<file path="config.mk">
export PLATFORM = asap7
export DESIGN_NAME = usr_sequencer
export DESIGN_NICKNAME = d
export VERILOG_FILES = /design/src/rtl/usr_sequencer.sv
export SDC_FILE = /design/constraint.sdc
export NUM_CORES = 1
export LEC_CHECK = 0
export BUFFER_PORTS_ARGS = -buffer_cell BUFx2_ASAP7_75t_R
export CAP_MARGIN = 20
export CORE_UTILIZATION = 24
export CORNER = WC
export CTS_CLUSTER_DIAMETER = 5
export CTS_CLUSTER_SIZE = 10
export DETAILED_ROUTE_END_ITERATION = 8
export HOLD_SLACK_MARGIN = 15.0
export SLEW_MARGIN = 20
export SYNTH_ARGS = -nofsm -noshare
export SYNTH_HDL_FRONTEND = slang
export SYNTH_SLANG_ARGS = --single-unit
</file>
<file path="constraint.sdc">
# times in ps, capacitances in fF
create_clock -name clk_21 -period 1060 [get_ports clk_21]
set_input_delay 159 -clock clk_21 [delete_from_list [all_inputs] [get_ports clk_21]]
set_output_delay 159 -clock clk_21 [all_outputs]
set_load 2 [all_outputs]
</file>
<file path="src/rtl/usr_sequencer.sv">
// rtl/usr_sequencer.sv - command sequencer driving a 4-bit universal shift register
module usr_sequencer (
  input  logic       clk_21,
  input  logic       rst_21,
  input  logic       cmd_valid_21,
  output logic       cmd_ready_21,
  input  logic [2:0] cmd_op_21,
  input  logic [2:0] cmd_cnt_21,
  input  logic [3:0] cmd_data_21,
  input  logic       cmd_fill_21,
  input  logic       stall_21,
  input  logic [3:0] dout_21,
  input  logic       MSBout_21,
  input  logic       LSBout_21,
  output logic       s1_21,
  output logic       s0_21,
  output logic [3:0] din_21,
  output logic       MSBin_21,
  output logic       LSBin_21,
  output logic       done_21,
  output logic [3:0] result_21,
  output logic [7:0] spill_21
);

  localparam logic [2:0] OP_LOAD = 3'b001;
  localparam logic [2:0] OP_ROR  = 3'b100;
  localparam logic [2:0] OP_ROL  = 3'b101;

  typedef enum logic [1:0] {ST_IDLE, ST_LOAD, ST_SHIFT, ST_SETTLE} state_t;

  state_t     state, state_nxt;
  logic [2:0] op_q;
  logic [2:0] cnt_q;
  logic [3:0] data_q;
  logic       fill_q;

  logic accept;
  logic in_load, in_shift;
  logic q_shifts, q_left;
  logic shift_edge;

  assign cmd_ready_21 = (state == ST_IDLE);
  assign accept       = cmd_valid_21 & cmd_ready_21;
  assign in_load      = (cmd_op_21 == OP_LOAD) | (cmd_op_21[2:1] == 2'b11);
  assign in_shift     = cmd_op_21[2] | cmd_op_21[1];
  assign q_shifts     = op_q[2] | op_q[1];
  // Odd opcodes among the shifting ops move data toward bit 3.
  assign q_left       = op_q[0];
  assign shift_edge   = (state == ST_SHIFT) & ~stall_21;
  assign din_21       = data_q;

  always_comb begin
    state_nxt = state;
    case (state)
      ST_IDLE: begin
        if (accept) begin
          if (in_load)                             state_nxt = ST_LOAD;
          else if (in_shift && cmd_cnt_21 != 3'd0) state_nxt = ST_SHIFT;
          else                                     state_nxt = ST_SETTLE;
        end
      end
      ST_LOAD: begin
        if (!stall_21)
          state_nxt = (q_shifts && cnt_q != 3'd0) ? ST_SHIFT : ST_SETTLE;
      end
      ST_SHIFT: begin
        if (!stall_21 && cnt_q == 3'd1) state_nxt = ST_SETTLE;
      end
      default: state_nxt = ST_IDLE;
    endcase
  end

  always_comb begin
    s1_21    = 1'b0;
    s0_21    = 1'b0;
    MSBin_21 = 1'b0;
    LSBin_21 = 1'b0;
    if (state == ST_LOAD && !stall_21) begin
      s1_21 = 1'b1;
      s0_21 = 1'b1;
    end
    if (state == ST_SHIFT) begin
      if (!stall_21) begin
        s1_21 = q_left;
        s0_21 = ~q_left;
      end
      if (op_q == OP_ROR) begin
        MSBin_21 = LSBout_21;
      end else if (op_q == OP_ROL) begin
        LSBin_21 = MSBout_21;
      end else begin
        MSBin_21 = fill_q;
        LSBin_21 = fill_q;
      end
    end
  end

  always_ff @(posedge clk_21 or negedge rst_21) begin
    if (!rst_21) begin
      state     <= ST_IDLE;
      op_q      <= 3'd0;
      cnt_q     <= 3'd0;
      data_q    <= 4'd0;
      fill_q    <= 1'b0;
      spill_21  <= 8'd0;
      done_21   <= 1'b0;
      result_21 <= 4'd0;
    end else begin
      state   <= state_nxt;
      done_21 <= (state == ST_SETTLE);
      if (state == ST_SETTLE) result_21 <= dout_21;
      if (accept) begin
        op_q     <= cmd_op_21;
        cnt_q    <= cmd_cnt_21;
        data_q   <= cmd_data_21;
        fill_q   <= cmd_fill_21;
        spill_21 <= 8'd0;
      end
      if (shift_edge) begin
        cnt_q    <= cnt_q - 3'd1;
        spill_21 <= {spill_21[6:0], q_left ? MSBout_21 : LSBout_21};
      end
    end
  end

endmodule

</file>
# ---- Word-level counts from Yosys, hierarchy flattened
# Index checks and enable logic that the tools add are counted.
dict set report totals {
  ff_bits 26
  latch_bits 0
  mem_bits_rw 0
  romBits 0
  input_bits 21
  output_inout_bits 22
  word_cells 60
  memories 0
}
dict set report op_classes {
  addsub 1
  n_mul 0
  div_mod_pow 0
  magnitude_cmp 0
  eq_ne 11
  n_shift 0
  n_mux 23
  bitwise_logic 7
  n_reduce_logical 10
}
# op count
set op_table {}
lappend op_table {{two-way mux 8 bit} 2}
lappend op_table {{two-way mux 1 bit} 14}
lappend op_table {{two-way mux 2 bit} 4}
lappend op_table {{equality test 2 bit (second input constant)} 3}
lappend op_table {{equality test 3 x 1 -> 1 bit (second input constant)} 2}
lappend op_table {{equality test 3 bit (second input constant)} 2}
lappend op_table {{two-way mux 3 bit} 2}
lappend op_table {{case mux 2 bit (3 select lines)} 1}
lappend op_table {{nonzero test 3 bit} 2}
lappend op_table {{logical AND 1 bit} 4}
lappend op_table {{!= test 2 x 1 -> 1 bit (second input constant)} 2}
lappend op_table {{OR 1 bit} 3}
lappend op_table {{AND reduction 3 bit} 1}
lappend op_table {{subtractor 3 x 1 -> 3 bit (second input constant)} 1}
lappend op_table {{AND 1 bit} 2}
lappend op_table {{equality test 2 x 1 -> 1 bit (second input constant)} 1}
lappend op_table {{zero test 2 bit} 1}
lappend op_table {{!= test 2 bit (second input constant)} 1}
lappend op_table {{NOT 1 bit} 2}
lappend op_table {{nonzero test 2 bit} 1}
lappend op_table {{zero test 1 bit} 1}

# ---- Logic depth before layout (Yosys ltp)
# Gate-level depths: netlist of the first run.
dict set report depth {
  ltp_word 6
  mapped_depth 7
  mapped_depth_nobuf 4
}

# ---- Least setup slack after synthesis of the first run
# OpenSTA, ideal clock, no wires.
dict set report synth_timing {
  kind {flip-flop to output port}
  startpoint {reg state[0]}
  endpoint {out s1_21}
  t_arrival_ps 281.3
  t_required_ps 901.0
  slack_ps 619.7
  path_stages_with_launch 5
  n_path_buf 1
  path_cell_list {DFFASRHQNx1 -> BUFx2 -> NAND2x1 -> NOR2x1 -> OA21x2}
}
dict set report synth_between {
  elab_chain_len 5
  word_cells_on_any_way 6
  cone_classes {2 x eq/ne; 3 x mux; 1 x reduce/logical}
}
# element line
set synth_lines {}
lappend synth_lines {{start: declaration} 31} ;# state_t state, state_nxt;
lappend synth_lines {{start signal: assignment} 109} ;# state <= state_nxt;
lappend synth_lines {{equality test 2 x 1 -> 1 bit} 78} ;# if (state == ST_LOAD && !stall_21) begin
lappend synth_lines {{logical AND 1 bit} 78}
lappend synth_lines {{two-way mux 1 bit} 78}
lappend synth_lines {{two-way mux 1 bit} 83} ;# if (!stall_21) begin
lappend synth_lines {{two-way mux 1 bit (*)} 82} ;# if (state == ST_SHIFT) begin
lappend synth_lines {{end: declaration} 15} ;# output logic s1_21,
# Every way passes the cells marked *; elsewhere a longest branch is shown, timed or not.

# ---- Final worst setup path of the first run
dict set report layout_timing {
  startpoint {reg state[1]}
  endpoint {out s1_21}
}
# The elaborated chain is that of the path after synthesis.

==> impl_metrics.yaml, run 1 <==
status:
  status: "finished clean"
floorplanning:
  ios: 43
  core_um2: 80.8
  die_area_um2: 124
  dieHeight_um: 11.1
  rows: 33
  initial_core_util_pct: 24.8
  die_x_um: 11.1
power:
  power_leakage_nw: 219
  total_power_mw: 0.118
  powerDensity_nw_per_um2: 4630
  ir_worst_vdd_mv: 0.791
sta:
  setup_tns_ps: 0
  fin_skew_ps: 7.04
  period_minus_slack_ps: 615
  slew_viol_final: 0
  setup_viol: 0
  fmax_ghz: 1.63
  hold_viol_final: 0
  rsz0062_at_grt: "no"
  tightest_slew_ps: 200
  post-route-period-util_pct: 58.0
  slew_headroom_pct: 37.5
finish:
  fill_cells: 422
  layout-drive-gt1-share_pct: 29.4
  final_common_cell: "BUFx2"
  finish.net_count: 224
  seq_area_um2: 9.86
  syn_to_final_growth_pct: 27.2
  mostFrequentLayoutCells: "BUFx2 (45), INVx1 (27), DFFASRHQNx1 (26), TIEHIx1 (26), AO21x1 (18)"
  diodes: 0
  multi_input_area_um2: 8.14
grt:
  grt_usage_pct: 4.01
  grt_max_degree: 27
  grt_overflow: 0
  grt_pass1_wl_um: 642
  grt_util_m2_pct: 9.41
  grt.busiest_layer: "M2"
  grt_pass1_vias: 1336
  use_m4_pct: 2.16
  grt_util_m3_pct: 7.09
clocking:
  hold_buffers: 0
  clock_sinks: 26
  h-tree-depth: 1
  insertion_delay_ps: 73
  clk_path_buf_depth: 2
  cts_root_buf: "BUFx2"
  cts_tree: "built"
  ctsResizeCount: 0
  cts_buffers: 3
  cts_setup_buffers: 0
  clkSlewWorstSetupHoldPaths_ps: 65
logic_synthesis:
  syn_inst: 138
  ys_ff_latch: 26
  synth_cell_types: 27
  syn_area_per_cell_um2: 0.145
  yosysWarnings: 1
  seq_area_frac_synth_pct: 49.1
  syn_area_um2: 20.1
critical_path:
  worstPathMaxFanout: 10
  ff2ff_setup_slack_ps: 580
  critPathRequiredTime_ps: 901
  start_kind: "flop"
  reg2reg_depth: 4
  cp-end-kind: "primary output"
  arrival_ps: 456
  worstSetupPathType: "reg -> out"
  r2r-end: "cnt_q[0]"
  r2r_start: "state[0]"
hold_path:
  hold_depth: 1
  min_from: "spill_21[7]"
  min_to: "spill_21[7]"
  hold_path.class: "reg -> reg"
run:
  max_cap_viol_count: 0
route:
  first_pass_iters: 3
  avgRoutedWirePerCell_um: 1.46
  drt-total-wl_um: 389
  postRouteAntennaNets: 0
  drc_errors: 0
  drt_iter0_drc: 27
  vias: 1369
  via_per_inst: 5.13
placed_design:
  dp_hpwl_um: 299
  portBuffers: 42
  place_congestion: 0.512
## metal layers
metal  routed length (um)  share of wire (%)
M6                      0                  0
M5                     13                3.3
M2                    169                 43
M3                    169                 43
M4                     36                9.3
M7                      0                  0
## cell usage after synthesis
| master | count | area, um2 |
|---|---|---|
| AND2x2 | 4 | 0.350 |
| AND3x1 | 3 | 0.262 |
| AND3x4 | 1 | 0.204 |
| AO21x1 | 18 | 1.57 |
| AO221x1 | 1 | 0.146 |
| AO222x2 | 1 | 0.175 |
| AO31x2 | 1 | 0.233 |
| AO32x1 | 1 | 0.117 |
| AOI21x1 | 4 | 0.467 |
| BUFx12f | 1 | 0.262 |
| BUFx2 | 4 | 0.292 |
| BUFx6f | 2 | 0.292 |
| DFFASRHQNx1 | 26 | 9.86 |
| INVx1 | 27 | 1.18 |
| NAND2x1 | 4 | 0.350 |
| NOR2x1 | 14 | 1.22 |
| NOR2x2 | 1 | 0.146 |
| NOR3x1 | 1 | 0.160 |
| OA211x2 | 1 | 0.117 |
| OA21x2 | 4 | 0.408 |
| OAI21x1 | 3 | 0.350 |
| OAI22x1 | 8 | 1.17 |
| OR2x2 | 1 | 0.0875 |
| OR3x1 | 3 | 0.262 |
| OR4x1 | 1 | 0.102 |
| OR5x1 | 2 | 0.233 |
| TIEHIx1 | 1 | 0.0437 |
## worst max-delay path by stage
stage / start / endpoint / slack (ps)
after global routing: state[1] / s1_21 / 423
after detailed placement: state[1] / s1_21 / 537
final: state[1] / s1_21 / 445
after CTS: state[1] / s1_21 / 439
after global placement: state[1] / s1_21 / 544
after floorplan: state[0] / s1_21 / 620
## sequential cells by signal (all words and copies together) (netlist names)
register	count
din_21	4
spill_21	8
fill_q	1
cnt_q	3
op_q	3
result_21	4
state	2
done_21	1
## area by class of cell
| cell class | instances | share of cell area (%) |
|---|---|---|
| repair buffers | 42 | 12.0 |
| well taps | 66 | 7.54 |
| inverters | 27 | 4.63 |
| clock buffers | 3 | 0.857 |
| tie cells | 26 | 4.46 |
| flip-flops and latches | 26 | 38.6 |
| multi-input cells | 77 | 31.9 |
## logic make-up (layout without fill, tap and decap cells)
logic type,count (synthesis),count (layout),share of synthesized area (%)
AOI/OAI and AO/OA,42,42,23.7
buffers and inverters,34,72,10.1
DFF,26,26,49.1
other,1,26,0.218
and+or+nand+nor,35,35,16.9
## worst max-delay path, stage by stage, from the launching register on
cell and delay, ps:
DFFASRHQNx1 156, INVx1 66, NAND2x1 58, NOR2x1 28, OA21x2 41, BUFx2 33
## where the power goes
group          switching [mW]  internal, mW  leakage [nW]
logic                  0.0295        0.0293           159
registers              0.0134        0.0370          57.4
clock network         0.00638       0.00231          2.83
## stage by stage
stage / std cells / hold WS [ps] / util [%] / cell area, um2 / setup WS, ps
finish: 267 / 82.1 / 31.6 / 25.5 / 445
global route: 267 / 85.0 / 31.6 / 25.5 / 423
CTS: 267 / 82.8 / 31.6 / 25.5 / 439
detailed placement: 264 / 83.9 / 31.3 / 25.3 / 537
global placement: 264 / 84.6 / 31.3 / 25.3 / 544
floorplan: 163 / 80.5 / - / 21.2 / 620
(Power assumes the default switching activity.)
==> run 2, diff against run 1 <==
--- a/config.mk
+++ b/config.mk
@@ -5,6 +5,7 @@
 export SDC_FILE = /design/constraint.sdc
 export NUM_CORES = 1
 export LEC_CHECK = 0
+export ABC_AREA = 1
 export BUFFER_PORTS_ARGS = -buffer_cell BUFx2_ASAP7_75t_R
 export CAP_MARGIN = 20
 export CORE_UTILIZATION = 24
==> constraint.sdc (replaced) <==
# times in ps, capacitances in fF
create_clock -name clk_21 -period 520 [get_ports clk_21]
set_input_delay 78 -clock clk_21 [delete_from_list [all_inputs] [get_ports clk_21]]
set_output_delay 78 -clock clk_21 [all_outputs]
set_load 2 [all_outputs]
==> impl_metrics.yaml, run 2 <==
status:
  status: "finished clean"
clocking:
  h-tree-depth: 1
  cts_root_buf: "BUFx2"
  insertion_delay_ps: 74
  clock_sinks: 26
  clkSlewWorstSetupHoldPaths_ps: 65
  cts_tree: "built"
  cts_buffers: 3
  clk_path_buf_depth: 2
sta:
  setup_tns_ps: 0
  fmax_ghz: 2.05
  slew_viol_final: 0
  fin_skew_ps: 7.48
  post-route-period-util_pct: 93.9
  rsz0062_at_grt: "no"
  hold_viol_final: 0
  setup_viol: 0
  slew_headroom_pct: 45.1
  tightest_slew_ps: 176
  period_minus_slack_ps: 488
critical_path:
  cp-end-kind: "primary output"
  cp_cell_sequence: "INVx4 -> NOR2x2 -> NAND2x2 -> INVx3 -> AO21x1 -> BUFx2"
  worstPathMaxFanout: 11
  max_stage_delay_ps: 123
  worstSetupPathType: "reg -> out"
  cp_slowest_cell: "DFFASRHQNx1"
  start_kind: "flop"
  critPathRequiredTime_ps: 442
  arrival_ps: 410
logic_synthesis:
  synth_top_area_share_pct: 44.4
  yosysWarnings: 1
  synth_area_leaders: "DFFASRHQNx1 (44%), NAND2x1 (6.3%), AO21x1 (5.9%)"
  async_flop_share_pct: 100
  syn_inst: 153
  ys.flop_type: "DFFASRHQNx1"
  seq_area_frac_synth_pct: 44.4
  synth_cell_types: 29
  ys_top_cells_by_count: "DFFASRHQNx1 (26), INVx1 (26), NAND2x1 (16), AO21x1 (15), NOR2x1 (11)"
  syn_area_per_cell_um2: 0.145
  syn_area_um2: 22.2
  yosysTopAreaCell: "DFFASRHQNx1"
  ys_ff_latch: 26
power:
  power_leakage_nw: 247
  p_seq_share_pct: 34.9
  power_frac_clock_pct: 7.3
  p_sw_share_pct: 43.9
  total_power_mw: 0.246
  ir_worst_vdd_mv: 1.55
  powerDensity_nw_per_um2: 8810
  pwr-share-comb_pct: 57.8
  p_switching_mw: 0.108
  power.internal_mw: 0.138
grt:
  grt_pass1_vias: 1477
  grt_pass1_wl_um: 679
  grt_max_degree: 27
  grt_usage_pct: 3.90
  grt_overflow: 0
floorplanning:
  ios: 43
  die_x_um: 11.6
  die_area_um2: 135
  dieHeight_um: 11.6
  rows: 35
  core_um2: 90.3
  initial_core_util_pct: 24.6
placed_design:
  place_congestion: 0.522
  dp_cells: 285
  dp_hpwl_um: 343
  place_area_um2: 27.4
  portBuffers: 42
route:
  drt_iter0_drc: 13
  drc_errors: 0
  drt-total-wl_um: 420
  first_pass_iters: 2
  vias: 1501
  via_per_inst: 5.12
  avgRoutedWirePerCell_um: 1.43
  postRouteAntennaNets: 0
finish:
  final_common_cell: "BUFx2"
  syn_to_final_growth_pct: 25.8
  fill_cells: 466
  postLayoutCellArea_um2: 27.9
  finish.net_count: 246
  top_register: "spill_21"
  layout-drive-gt1-share_pct: 34.5
  final_cells: 293
  diodes: 0
  mostFrequentLayoutCells: "BUFx2 (50), INVx1 (26), DFFASRHQNx1 (26), TIEHIx1 (26), NAND2x1 (16)"
  largest_reg_flops: 8
run:
  max_cap_viol_count: 0
hold_path:
  hold_path.class: "in -> async"
## run 2: cell count changes in the layout (fill, tap and decap cells not counted), sizes merged, moves of 2 or more
| cell | before | now |
|---|---|---|
| OAI22 | 8 | 0 |
| AOI21 | 4 | 6 |
| OAI21 | 3 | 7 |
| NOR2 | 15 | 13 |
| OR5 | 2 | 0 |
| AO22 | 0 | 7 |
| NAND3 | 0 | 3 |
| NAND2 | 4 | 19 |
| OR2 | 1 | 3 |
| AO21 | 18 | 15 |
| BUF | 45 | 51 |
## run 2: worst max-delay path, delay by kind of cell, from the launching register on
family / cells / cell delay (ps)
DFF: 1 / 123
buffers and inverters: 3 / 100
and+or+nand+nor: 2 / 70
AOI/OAI and AO/OA: 1 / 41
## run 2: per-layer routing
layer  part of all wire, %  up-vias  wire length [um]  global-route usage (%)
M1                       -      599                 -                       -
M2                      38      817               158                    7.76
M3                      49       56               207                    7.90
M4                     5.7       29                24                    1.33
M5                     6.9        0                29                    2.11
M6                       0        0                 0                       0
M7                       0        -                 0                       0
## run 2: final timing paths
path / end / start / slack (ps) / cells past startpoint
max in group asynchronous: op_q[2] / rst_21 / 455 / 1
max: s0_21 / state[0] / 32 / 6
min reg2reg: spill_21[7] / spill_21[7] / 101 / 2
min: spill_21[3] / rst_21 / 23 / 1
max reg2reg: cnt_q[2] / state[0] / 102 / 6
min in group clk_21: fill_q / cmd_fill_21 / 26 / 2
## run 2: power by group through the flow
stage	Combinational, mW	Sequential (mW)	Clock (mW)
global placement	0.140	0.0885	0
CTS	0.141	0.0874	0.0188
detailed placement	0.141	0.0886	0
finish	0.142	0.0860	0.0179
floorplan	0.128	0.0845	0
global route	0.151	0.0875	0.0203
## run 2: through the flow
| stage | utilization, % | worst slack [ps] | hold slack, ps |
|---|---|---|---|
| floorplan | - | 127 | 49.8 |
| global placement | 30.3 | 109 | 102 |
| detailed placement | 30.3 | 103 | 103 |
| CTS | 30.5 | 3.49 | 16.8 |
| global route | 30.9 | 14.1 | 17.9 |
| finish | 30.9 | 31.9 | 22.9 |
## run 2: area by class of cell
type	instances	area, um2	share of cell area, %
tie	26	1.14	4.07
inverter	28	1.30	4.64
clock buffer	3	0.219	0.782
multi-input combinational	92	9.89	35.4
timing repair buffer	48	3.51	12.6
tap	70	2.04	7.30
sequential	26	9.86	35.3
## run 2: cells by family (layout without fill, tap and decap cells)
kind of cell	after synthesis	in the layout	share of synthesized area (%)
buf+inv	34	79	11.0
simple gates	51	51	24.0
compound gates	40	40	19.8
flops	26	26	44.4
xor+xnor	1	1	0.722
other cells	1	26	0.197
## run 2: what timing repair did
| action | CTS | global route |
|---|---|---|
| hold endpoints to repair | 0 | 4 |
| gates resized for setup | 0 | 0 |
| setup endpoints to repair | 0 | 2 |
| setup buffers | 0 | 1 |
| hold buffers | 0 | 4 |
